--- src/rtl/riscv_pkg.sv ---
// riscv_pkg: datapath width, alu opcodes and flag layout shared by the alu response unit
package riscv_pkg;
  localparam int XLEN = 32;
  localparam int ALU_FLAGS_W = 4;
  typedef enum logic [3:0] {
    ALU_ADD, ALU_SUB, ALU_AND, ALU_OR, ALU_XOR,
    ALU_SLL, ALU_SRL, ALU_SRA, ALU_SLT, ALU_SLTU
  } alu_op_e;
  typedef struct packed {
    logic zero;
    logic negative;
    logic carry;
    logic overflow;
  } alu_flags_t;
endpackage

--- src/rtl/alu.sv ---
// alu: combinational integer alu with zero/negative/carry/overflow flags
import riscv_pkg::*;
module alu (
  input  logic [XLEN-1:0] a_i,
  input  logic [XLEN-1:0] b_i,
  input  alu_op_e         op_i,
  output logic [XLEN-1:0] result_o,
  output alu_flags_t      flags_o
);
  logic [XLEN:0] w_sum, w_diff;
  logic [$clog2(XLEN)-1:0] w_sh;
  assign w_sum  = {1'b0, a_i} + {1'b0, b_i};
  assign w_diff = {1'b0, a_i} + {1'b0, ~b_i} + (XLEN+1)'(1);
  assign w_sh   = b_i[$clog2(XLEN)-1:0];
  // SUB carry is the no-borrow bit: set when a >= b unsigned
  always_comb begin
    result_o = '0;
    flags_o  = '0;
    case (op_i)
      ALU_ADD: begin
        result_o         = w_sum[XLEN-1:0];
        flags_o.carry    = w_sum[XLEN];
        flags_o.overflow = (a_i[XLEN-1] == b_i[XLEN-1]) && (w_sum[XLEN-1] != a_i[XLEN-1]);
      end
      ALU_SUB: begin
        result_o         = w_diff[XLEN-1:0];
        flags_o.carry    = w_diff[XLEN];
        flags_o.overflow = (a_i[XLEN-1] != b_i[XLEN-1]) && (w_diff[XLEN-1] != a_i[XLEN-1]);
      end
      ALU_AND:  result_o = a_i & b_i;
      ALU_OR:   result_o = a_i | b_i;
      ALU_XOR:  result_o = a_i ^ b_i;
      ALU_SLL:  result_o = a_i << w_sh;
      ALU_SRL:  result_o = a_i >> w_sh;
      ALU_SRA:  result_o = $signed(a_i) >>> w_sh;
      ALU_SLT:  result_o = {{(XLEN-1){1'b0}}, $signed(a_i) < $signed(b_i)};
      ALU_SLTU: result_o = {{(XLEN-1){1'b0}}, a_i < b_i};
      default:  result_o = '0;
    endcase
    flags_o.zero     = result_o == '0;
    flags_o.negative = result_o[XLEN-1];
  end
endmodule

--- src/rtl/alu_rsp_fifo.sv ---
// alu_rsp_fifo: synchronous response fifo with occupancy count and zeroed head when empty
module alu_rsp_fifo #(
  parameter int DEPTH = 4,
  parameter int W     = 8
) (
  input  logic                     clk_i,
  input  logic                     rst_ni,
  input  logic                     push_i,
  input  logic [W-1:0]             data_i,
  input  logic                     pop_i,
  output logic [W-1:0]             data_o,
  output logic                     valid_o,
  output logic [$clog2(DEPTH):0]   count_o
);
  localparam int AW = $clog2(DEPTH);
  logic [W-1:0]  r_mem [DEPTH];
  logic [AW-1:0] r_wptr, r_rptr;
  logic [AW:0]   r_count;
  logic          w_pop;
  assign w_pop   = pop_i && valid_o;
  assign valid_o = r_count != '0;
  assign count_o = r_count;
  assign data_o  = valid_o ? r_mem[r_rptr] : '0;
  always_ff @(posedge clk_i or negedge rst_ni) begin
    if (!rst_ni) begin
      r_wptr  <= '0;
      r_rptr  <= '0;
      r_count <= '0;
    end else begin
      if (push_i) r_wptr <= r_wptr + AW'(1);
      if (w_pop) r_rptr <= r_rptr + AW'(1);
      r_count <= r_count + {{AW{1'b0}}, push_i} - {{AW{1'b0}}, w_pop};
    end
  end
  always_ff @(posedge clk_i) begin
    if (push_i) r_mem[r_wptr] <= data_i;
  end
endmodule

--- src/rtl/alu_rsp_unit.sv ---
// alu_rsp_unit: valid/ready request stage feeding the alu, results queued in an in-order response fifo
import riscv_pkg::*;
module alu_rsp_unit #(
  parameter int DEPTH = 4,
  parameter int TAG_W = 4
) (
  input  logic                   clk_i,
  input  logic                   rst_ni,
  input  logic                   req_valid_i,
  output logic                   req_ready_o,
  input  logic [XLEN-1:0]        req_a_i,
  input  logic [XLEN-1:0]        req_b_i,
  input  alu_op_e                req_op_i,
  input  logic [TAG_W-1:0]       req_tag_i,
  output logic                   rsp_valid_o,
  input  logic                   rsp_ready_i,
  output logic [XLEN-1:0]        rsp_result_o,
  output alu_flags_t             rsp_flags_o,
  output logic [TAG_W-1:0]       rsp_tag_o,
  output logic [$clog2(DEPTH):0] rsp_count_o,
  output logic [31:0]            op_count_o
);
  localparam int CW = $clog2(DEPTH) + 1;
  localparam int DW = XLEN + ALU_FLAGS_W + TAG_W;
  logic                r_run, r_s1_valid;
  logic [XLEN-1:0]     r_a, r_b;
  alu_op_e             r_op;
  logic [TAG_W-1:0]    r_tag;
  logic [31:0]         r_op_count;
  logic [XLEN-1:0]     w_result;
  alu_flags_t          w_flags;
  logic [DW-1:0]       w_head;
  logic [CW:0]         w_fill;
  logic                w_accept, w_pop;
  // S1 always holds a reserved fifo slot, so its write can never overflow
  assign w_fill      = {1'b0, rsp_count_o} + {{CW{1'b0}}, r_s1_valid};
  assign req_ready_o = r_run && (w_fill < (CW+1)'(DEPTH));
  assign w_accept    = req_valid_i && req_ready_o;
  assign w_pop       = rsp_valid_o && rsp_ready_i;
  assign op_count_o  = r_op_count;
  // r_run releases reset synchronously: ready rises on the first edge after rst_ni deasserts
  always_ff @(posedge clk_i or negedge rst_ni) begin
    if (!rst_ni) begin
      r_run      <= 1'b0;
      r_s1_valid <= 1'b0;
      r_a        <= '0;
      r_b        <= '0;
      r_op       <= ALU_ADD;
      r_tag      <= '0;
      r_op_count <= '0;
    end else begin
      r_run      <= 1'b1;
      r_s1_valid <= w_accept;
      if (w_accept) begin
        r_a   <= req_a_i;
        r_b   <= req_b_i;
        r_op  <= req_op_i;
        r_tag <= req_tag_i;
      end
      if (w_pop) r_op_count <= r_op_count + 32'd1;
    end
  end
  alu u_alu (
    .a_i      (r_a),
    .b_i      (r_b),
    .op_i     (r_op),
    .result_o (w_result),
    .flags_o  (w_flags)
  );
  alu_rsp_fifo #(.DEPTH(DEPTH), .W(DW)) u_fifo (
    .clk_i   (clk_i),
    .rst_ni  (rst_ni),
    .push_i  (r_s1_valid),
    .data_i  ({w_result, w_flags, r_tag}),
    .pop_i   (w_pop),
    .data_o  (w_head),
    .valid_o (rsp_valid_o),
    .count_o (rsp_count_o)
  );
  assign {rsp_result_o, rsp_flags_o, rsp_tag_o} = w_head;
endmodule
--- config.mk ---
export PLATFORM = asap7
export DESIGN_NAME = alu_rsp_unit
export DESIGN_NICKNAME = d
export VERILOG_FILES = /design/src/rtl/riscv_pkg.sv /design/src/rtl/alu.sv /design/src/rtl/alu_rsp_fifo.sv /design/src/rtl/alu_rsp_unit.sv
export SDC_FILE = /design/constraint.sdc
export NUM_CORES = 1
export LEC_CHECK = 0
export BUFFER_PORTS_ARGS = -buffer_cell BUFx2_ASAP7_75t_R
export CAP_MARGIN = 20
export CORE_ASPECT_RATIO = 0.7
export CORE_UTILIZATION = 25
export CORNER = TC
export DETAILED_ROUTE_END_ITERATION = 12
export PLACE_DENSITY_LB_ADDON = 0.3
export RECOVER_POWER = 50
export SLEW_MARGIN = 20
export SYNTH_ARGS = -nofsm -noshare
export SYNTH_HDL_FRONTEND = slang
export SYNTH_SLANG_ARGS = --single-unit
--- constraint.sdc ---
# times in ps, capacitances in fF
create_clock -name clk_i -period 1420 [get_ports clk_i]
set_input_delay 71 -clock clk_i [delete_from_list [all_inputs] [get_ports clk_i]]
set_output_delay 71 -clock clk_i [all_outputs]
set_load 5 [all_outputs]
==> flow_summary.json, run 1 <==
{
  "grt_use_total_pct": 9.28,
  "syn-cell-area_sq_um": 345,
  "grt-ovfl-total": 0,
  "synth_warnings": 1,
  "grt_start_max_net_pins": 77,
  "avgSynthCellArea_sq_um": 0.120,
  "h-tree-depth": 1,
  "async_reset_ff_share_pct": 42.0,
  "ctsResizeCount": 0,
  "tightest_slew_ps": 318,
  "min_to": "r_tag[0]$_DFFE_PN0P_",
  "crit_family": "simple AND/OR/NAND/NOR gates",
  "area_growth_syn_to_layout_pct": 5.57,
  "synthFlopType": "DFFHQNx1",
  "core_sq_um": 1360,
  "endpoint_kind": "flop",
  "nFillCells": 6223,
  "drive_above_1_share_pct": 40.1,
  "worst_r2r_path_depth": 13,
  "vias": 30000,
  "io_pins": 153,
  "cts.reportedPaths.clkPinSlew_ps": 17,
  "clock.fmax_mhz": 1230,
  "cp_num_buf_inv": 3,
  "nets": 3020,
  "r2r_start": "r_b[2]$_DFFE_PN0P_",
  "seq_area_frac_synth_pct": 25.6,
  "period_needed_ps": 812,
  "hp-class": "input pin to flop",
  "initial_core_util_pct": 25.2,
  "cts_buffer_depth": 3,
  "ctsHoldBuffers": 3,
  "wl_m4_mm": 2.00,
  "start_kind": "flop",
  "die_h_microns": 33.1,
  "hpwl_mm": 9.39,
  "drtIter0Drc": 976,
  "status": "complete, no violations",
  "synthDistinctLibCells": 43,
  "post-route-drc-count": 0,
  "ant_nets": 0,
  "m3_length_mm": 4.82,
  "die_w_microns": 46.4,
  "avgRoutedWirePerCell_microns": 3.84,
  "die-area_sq_um": 1530,
  "clk_latency_ps": 82,
  "setup_viol": 0,
  "crit_type": "flop to flop",
  "slew_headroom_pct": 0.689,
  "critPathRequiredTime_ps": 1482,
  "drv_cap": 0,
  "holdPathStages": 2,
  "cts-root-buf": "BUFx16f",
  "fin_crit_sh_pct": 57.2,
  "vias_per_cell": 9.27,
  "grt_pass1_wl_mm": 17.0,
  "crit_top_cell": "AND5x1",
  "finClkSkew_ps": 10.2,
  "max_stage_delay_ps": 104,
  "syn_inst": 2871,
  "io_buffers": 152,
  "routed.top_layer": "M6",
  "ff2ff_setup_slack_ps": 608,
  "cts_tree": "built",
  "gp_congestion": 0.687,
  "placementRows": 114,
  "grt_pass1_vias": 23800,
  "wirelength_mm": 12.4,
  "ys_ff_latch": 269,
  "cp.arrival_ps": 875,
  "slew_violations": 0,
  "hold_violations": 0,
  "rsz0062_at_grt": "no",
  "r2r_end": "u_fifo.r_mem[2][7]$_DFFE_PP_",
  "holdWs_ps": 9.80,
  "worstHoldStart": "req_tag_i[0]",
  "clock-sinks": 269,
  "firstDrtPassIters": 4,
  "cts_setup_buffers": 0,
  "diodes": 0,
  "fin_tns_setup_ps": 0,
  "cp_slowest_cell": "DFFASRHQNx1",
  "cp_max_fo": 70,
  "cts_buffers": 17,
  "cp_cell_sequence": "BUFx6f -> INVx2 -> BUFx3 -> AND2x2 -> AO32x1 -> OR4x1 -> AO21x1 -> AND5x1 -> AND5x1 -> AND3x1 -> AND5x1 -> AND5x1 -> AO32x1",
  "wl_m2_mm": 5.33
}
[Yosys cell counts (all sizes together), types with 10 or more instances]
master | n | area [sq um]
AND2 | 139 | 12.2
AND3 | 128 | 11.2
AND4 | 34 | 3.47
AND5 | 13 | 1.52
AO21 | 187 | 16.4
AO22 | 23 | 3.02
AO221 | 42 | 6.12
AO32 | 27 | 3.15
AOI21 | 60 | 7.00
AOI211 | 17 | 2.97
AOI221 | 13 | 2.65
BUF | 255 | 18.6
DFFASRHQN | 113 | 42.8
DFFHQN | 156 | 45.5
INV | 210 | 9.19
MAJ | 73 | 9.58
NAND2 | 311 | 27.2
NOR2 | 61 | 5.34
OA21 | 258 | 26.3
OA211 | 232 | 27.1
OA22 | 21 | 3.06
OAI21 | 41 | 4.78
OAI22 | 26 | 3.79
OR2 | 100 | 8.75
OR3 | 124 | 10.8
OR4 | 42 | 4.29
OR5 | 10 | 1.17
XNOR2 | 75 | 12.0
XOR2 | 27 | 4.33
[sequential cells by signal (all words and copies together), names as in the netlist]
| signal | count |
|---|---|
| r_op | 4 |
| r_tag | 4 |
| u_fifo.r_mem | 156 |
| op_count_o | 32 |
| r_run | 1 |
| u_fifo.count_o | 3 |
| r_s1_valid | 1 |
| r_a | 32 |
| u_fifo.r_rptr | 2 |
| u_fifo.r_wptr | 2 |
| r_b | 32 |
[layout make-up]
| cell class | count | area [sq um] | share of cell area, % |
|---|---|---|---|
| Clock buffer | 24 | 8.35 | 2.30 |
| Clock inverter | 6 | 1.40 | 0.385 |
| Inverter | 210 | 9.26 | 2.55 |
| Multi-Input combinational cell | 2136 | 228 | 62.8 |
| Sequential cell | 269 | 88.3 | 24.3 |
| Tap cell | 286 | 8.34 | 2.29 |
| Tie cell | 114 | 4.99 | 1.37 |
| Timing Repair Buffer | 192 | 14.7 | 4.04 |
[layout by cell type (no fill, tap or decap), types with 23 or more instances in the layout]
cell	count
AND2x2	139
AOI21x1	60
MAJx2	73
DFFASRHQNx1	113
TIEHIx1	114
AO21x1	187
AND4x1	34
XOR2x2	27
AND3x1	128
OR3x1	124
AO22x1	23
OR2x2	100
INVx1	206
DFFHQNx1	156
OA21x2	258
NOR2x1	61
NAND2x1	311
OA211x2	232
XNOR2x2	74
OR4x1	42
BUFx3	27
BUFx2	164
AO32x1	27
OAI21x1	41
AO221x1	42
OAI22x1	26
[how the worst max path moves through the flow]
| stage | start | to | slack, ps | cells past startpoint |
|---|---|---|---|---|
| floorplan | r_a[1]$_DFFE_PN0P_ | u_fifo.r_mem[3][7]$_DFFE_PP_ | 771 | 20 |
| global placement | r_b[2]$_DFFE_PN0P_ | u_fifo.r_mem[2][7]$_DFFE_PP_ | 684 | 19 |
| detailed placement | r_b[2]$_DFFE_PN0P_ | u_fifo.r_mem[2][7]$_DFFE_PP_ | 681 | 19 |
| CTS | r_b[2]$_DFFE_PN0P_ | u_fifo.r_mem[2][7]$_DFFE_PP_ | 670 | 19 |
| global route | r_b[2]$_DFFE_PN0P_ | u_fifo.r_mem[2][7]$_DFFE_PP_ | 644 | 13 |
| finish | r_b[2]$_DFFE_PN0P_ | u_fifo.r_mem[2][7]$_DFFE_PP_ | 608 | 13 |
[kinds of logic after synthesis]
| kind of cell | synth area share (%) |
|---|---|
| XOR/XNOR | 4.75 |
| other | 0.0127 |
| AND/OR/NAND/NOR | 25.4 |
| AO/OA/AOI/OAI | 33.2 |
| flip-flops | 25.6 |
| adder cells (fa/ha/maj) | 3.02 |
| buffers and inverters | 8.06 |
[metrics by stage]
step	cell area [sq um]	worst slack [ps]	util, %	cells
6_report	364	608	26.7	3237
2_1_floorplan	349	771	-	2984
3_3_place_gp	354	684	25.9	3202
3_5_place_dp	354	681	25.9	3202
4_1_cts	364	670	26.6	3235
5_1_grt	364	644	26.7	3237
[worst reg2reg max path: stages, from the launching register on]
cell and delay, ps:
DFFASRHQNx1 104, BUFx6f 48, INVx2 159, BUFx3 80, AND2x2 63, AO32x1 34, OR4x1 19, AO21x1 22
AND5x1 42, AND5x1 64, AND3x1 37, AND5x1 42, AND5x1 50, AO32x1 30
[routing by layer]
metal | track usage (%) | up-vias
M1 | - | 10300
M2 | 24.6 | 16900
M6 | 0.0836 | 0
M3 | 14.8 | 2536
M4 | 5.36 | 231
M5 | 1.11 | 30
M7 | 0 | -
Power of run 1 is not shown: default switching activity piles up to over one toggle a cycle in this logic, so the estimate is an artifact.
==> run 2, diff against run 1 <==
- ABC_AREA: not set -> 1
- clock period: 1420 -> 720 ps (I/O delays scaled with it)
==> run 2 against run 1 <==
  * The run now ends with max-slew violations unresolved
  * Final cell count up 17%
  * Worst setup slack worse by 540 ps
  * Critical endpoint unchanged
  * Clock-buffer cell count is 2 lower
  * Critical path depth increased by 9
  * Synthesized area increased by 9.0%
  * Sequential cell count did not move
  * First-iteration DRC count is 45% lower
  * Register-to-register slack got worse by 540 ps
  * Highest routed layer unchanged
  * Core utilization grew 0.53 points
  * Critical path type unchanged
  * Final area increased by 11%
  * Wire length up 9.1%
  * Non-clock buffer count grew 104
==> flow_summary.json, run 2 <==
{
  "status": "complete, but fails checks",
  "violations": "max-slew violations",
  "rsz0062_at_grt": "no",
  "grt_pass1_vias": 25600,
  "pwr-share-clk_pct": 8.0,
  "tightest_slew_ps": 359,
  "fin_tns_setup_ps": 0,
  "syn-cell-area_sq_um": 375,
  "holdWs_ps": 5.52,
  "p_sw_share_pct": 56.6,
  "grt_use_total_pct": 9.39,
  "setup_viol": 0,
  "hp-class": "input pin to flop",
  "grt_pass1_wl_mm": 18.5,
  "comb_power_share_pct": 75.2,
  "critPathRequiredTime_ps": 775,
  "slew_violations": 90,
  "synth_comb_area_leader": "compound AO/OA/AOI/OAI gates",
  "synth_xor_area_share_pct": 3.51,
  "leakagePower_uw": 0.312,
  "initial_core_util_pct": 25.3,
  "cts_buffer_depth": 3,
  "start_kind": "flop",
  "hold_violations": 0,
  "endpoint_kind": "flop",
  "avgSynthCellArea_sq_um": 0.115,
  "post-route-drc-count": 0,
  "startpoint": "r_b[7]$_DFFE_PN0P_",
  "synth-compound-area-share_pct": 35.9,
  "placed_cell_area_sq_um": 389,
  "cts.reportedPaths.clkPinSlew_ps": 20,
  "crit_type": "flop to flop",
  "yosysMostFrequentCell": "AO21x1",
  "core_sq_um": 1490,
  "async_reset_ff_share_pct": 42.0,
  "clk_latency_ps": 80,
  "nets": 3558,
  "io_pins": 153,
  "seqPwrFrac_pct": 16.8,
  "synth_area_leaders": "AOI21x1 13%, DFFHQNx1 12%, DFFASRHQNx1 11%",
  "final_cells": 3788,
  "vias_per_cell": 8.24,
  "finClkSkew_ps": 8.75,
  "yosys-top-cells-count": "443 x AO21x1, 432 x AOI21x1, 417 x NOR2x1, 316 x NAND2x1, 291 x OAI21x1",
  "grt_start_max_net_pins": 80,
  "drtIter0Drc": 534,
  "placementRows": 119,
  "drive_above_1_share_pct": 19.1,
  "nFillCells": 6971,
  "hpwl_mm": 10.9,
  "h-tree-depth": 1,
  "p_switching_uw": 3230,
  "final_common_cell": "AO21x1",
  "cts_tree": "built",
  "peakVddDrop_mv": 3.41,
  "top_register": "u_fifo.r_mem",
  "max_stage_delay_ps": 101,
  "fin_crit_sh_pct": 90.0,
  "synthFlopType": "DFFHQNx1",
  "clock-sinks": 269,
  "period_needed_ps": 648,
  "cts-root-buf": "BUFx16f",
  "clock.fmax_mhz": 1540,
  "yosys.area_share.simple_pct": 28.1,
  "cts_setup_buffers": 0,
  "seq_area_frac_synth_pct": 23.5,
  "synth_warnings": 1,
  "r2r_start": "r_b[7]$_DFFE_PN0P_",
  "diodes": 0,
  "synth_top_area_share_pct": 13.4,
  "firstDrtPassIters": 5,
  "cp.arrival_ps": 703,
  "cp_max_fo": 7,
  "area_growth_syn_to_layout_pct": 7.65,
  "grt-ovfl-total": 0,
  "drv_cap": 0,
  "synth_largest_area_cell": "AOI21x1",
  "cp_slowest_cell": "DFFASRHQNx1",
  "p_int_uw": 2480,
  "die_h_microns": 34.4,
  "layout_common_cells": "443 x AO21x1, 432 x AOI21x1, 417 x NOR2x1",
  "vias": 31200,
  "power_density_nw_per_um2": 14100,
  "fin_area_sq_um": 404,
  "slew_headroom_pct": -12.2,
  "cts_buffers": 18,
  "gp_congestion": 0.646,
  "ys_ff_latch": 269,
  "synthDistinctLibCells": 49,
  "avgRoutedWirePerCell_microns": 3.57,
  "crit_top_cell": "NOR2x1",
  "wirelength_mm": 13.5,
  "worstHoldStart": "req_a_i[24]",
  "ant_nets": 0,
  "io_buffers": 152,
  "synth_adder_area_share_pct": 0.252,
  "die-area_sq_um": 1660,
  "largest_reg_flops": 156,
  "cp_cell_sequence": "XNOR2x2 -> NAND2x2 -> NOR2x1 -> NAND2x1 -> NOR2x1 -> OAI21x1 -> NAND2x1 -> AND3x1 -> NOR2x1 -> FAx1 -> NAND2x1 -> OAI21x1 -> AO21x1 -> NOR2x1 -> OAI21x1 -> NOR2x1 -> OAI21x1 -> NOR3x1 -> NAND2x1 -> NOR2x2 -> NAND3x2 -> AOI21x1",
  "ctsResizeCount": 0,
  "die_w_microns": 48.3,
  "syn_inst": 3254,
  "place_inst": 3690
}
-- run 2: cell types whose count changed in the layout (fill, tap and decap cells not counted), sizes merged, moves of 209 or more --
cell	change
OA211	-230
AOI21	+372
OAI21	+250
AO21	+257
OA21	-209
NOR2	+375
-- run 2: layout make-up --
cell class / count / area [sq um] / area share, %
multi-input cells: 2473 / 254 / 62.9
flip-flops and latches: 269 / 88.3 / 21.9
repair buffers: 296 / 24.1 / 5.95
inverters: 306 / 13.8 / 3.42
well taps: 298 / 8.69 / 2.15
clock buffers: 22 / 8.40 / 2.08
tie cells: 114 / 4.99 / 1.23
clock inverters: 10 / 1.57 / 0.390
-- run 2: kinds of logic after synthesis --
group,count (synthesis)
AOI/OAI and AO/OA,1259
xor gates and xnor gates,82
adders and majority gates,5
buffers and inverters,511
DFF,269
other,1
and+or+nand+nor,1127
-- run 2: worst max-delay path, delay by kind of cell, from the launching register on --
kind                       cells  cell delay (ps)
and+or+nand+nor               14              277
DFF                            1              101
adders and majority gates      1               52
AOI/OAI and AO/OA              6              114
xor gates and xnor gates       1               68
-- run 2: metal layers --
| metal | wire length, microns | share of wire (%) | GRT usage [%] |
|---|---|---|---|
| M2 | 5970 | 44 | 24.9 |
| M3 | 5590 | 41 | 16.2 |
| M4 | 1800 | 13 | 4.33 |
| M5 | 174 | 1.3 | 0.797 |
| M6 | 3 | 0.022 | 0 |
| M7 | 0 | 0 | 0 |
-- run 2: what timing repair did --
item	in CTS	in global routing
endpoints found under the hold margin	95	0
endpoints found under the setup margin	0	0
hold buffers	62	0
-- run 2: worst paths after layout --
check | cells past startpoint | end | slack (ps)
min | 3 | r_a[24]$_DFFE_PN0P_ | 6
max | 22 | u_fifo.r_mem[2][7]$_DFFE_PP_ | 72
max in group asynchronous | 4 | op_count_o[23]$_DFFE_PN0P_ | 462
min reg2reg | 1 | op_count_o[5]$_DFFE_PN0P_ | 59
max reg2reg | 22 | u_fifo.r_mem[2][7]$_DFFE_PP_ | 72
min in group asynchronous | 3 | r_b[18]$_DFFE_PN0P_ | 24
-- run 2: power groups by stage --
stage	clock network (uW)	registers (uW)	logic (uW)
2_1_floorplan	0	897	3610
3_3_place_gp	0	968	4250
3_5_place_dp	0	971	4240
5_1_grt	473	973	4470
4_1_cts	460	958	4260
6_report	456	959	4300
-- run 2: stage by stage --
stage	worst slack, ps	utilization, %	total power [uW]
after floorplan	171	-	4500
after global placement	88.6	26.1	5220
after detailed placement	91.3	26.1	5210
after CTS	82.5	27.1	5670
after global routing	53.5	27.2	5910
final	71.7	27.2	5710
No activity file was read; power rests on OpenSTA's default activity.
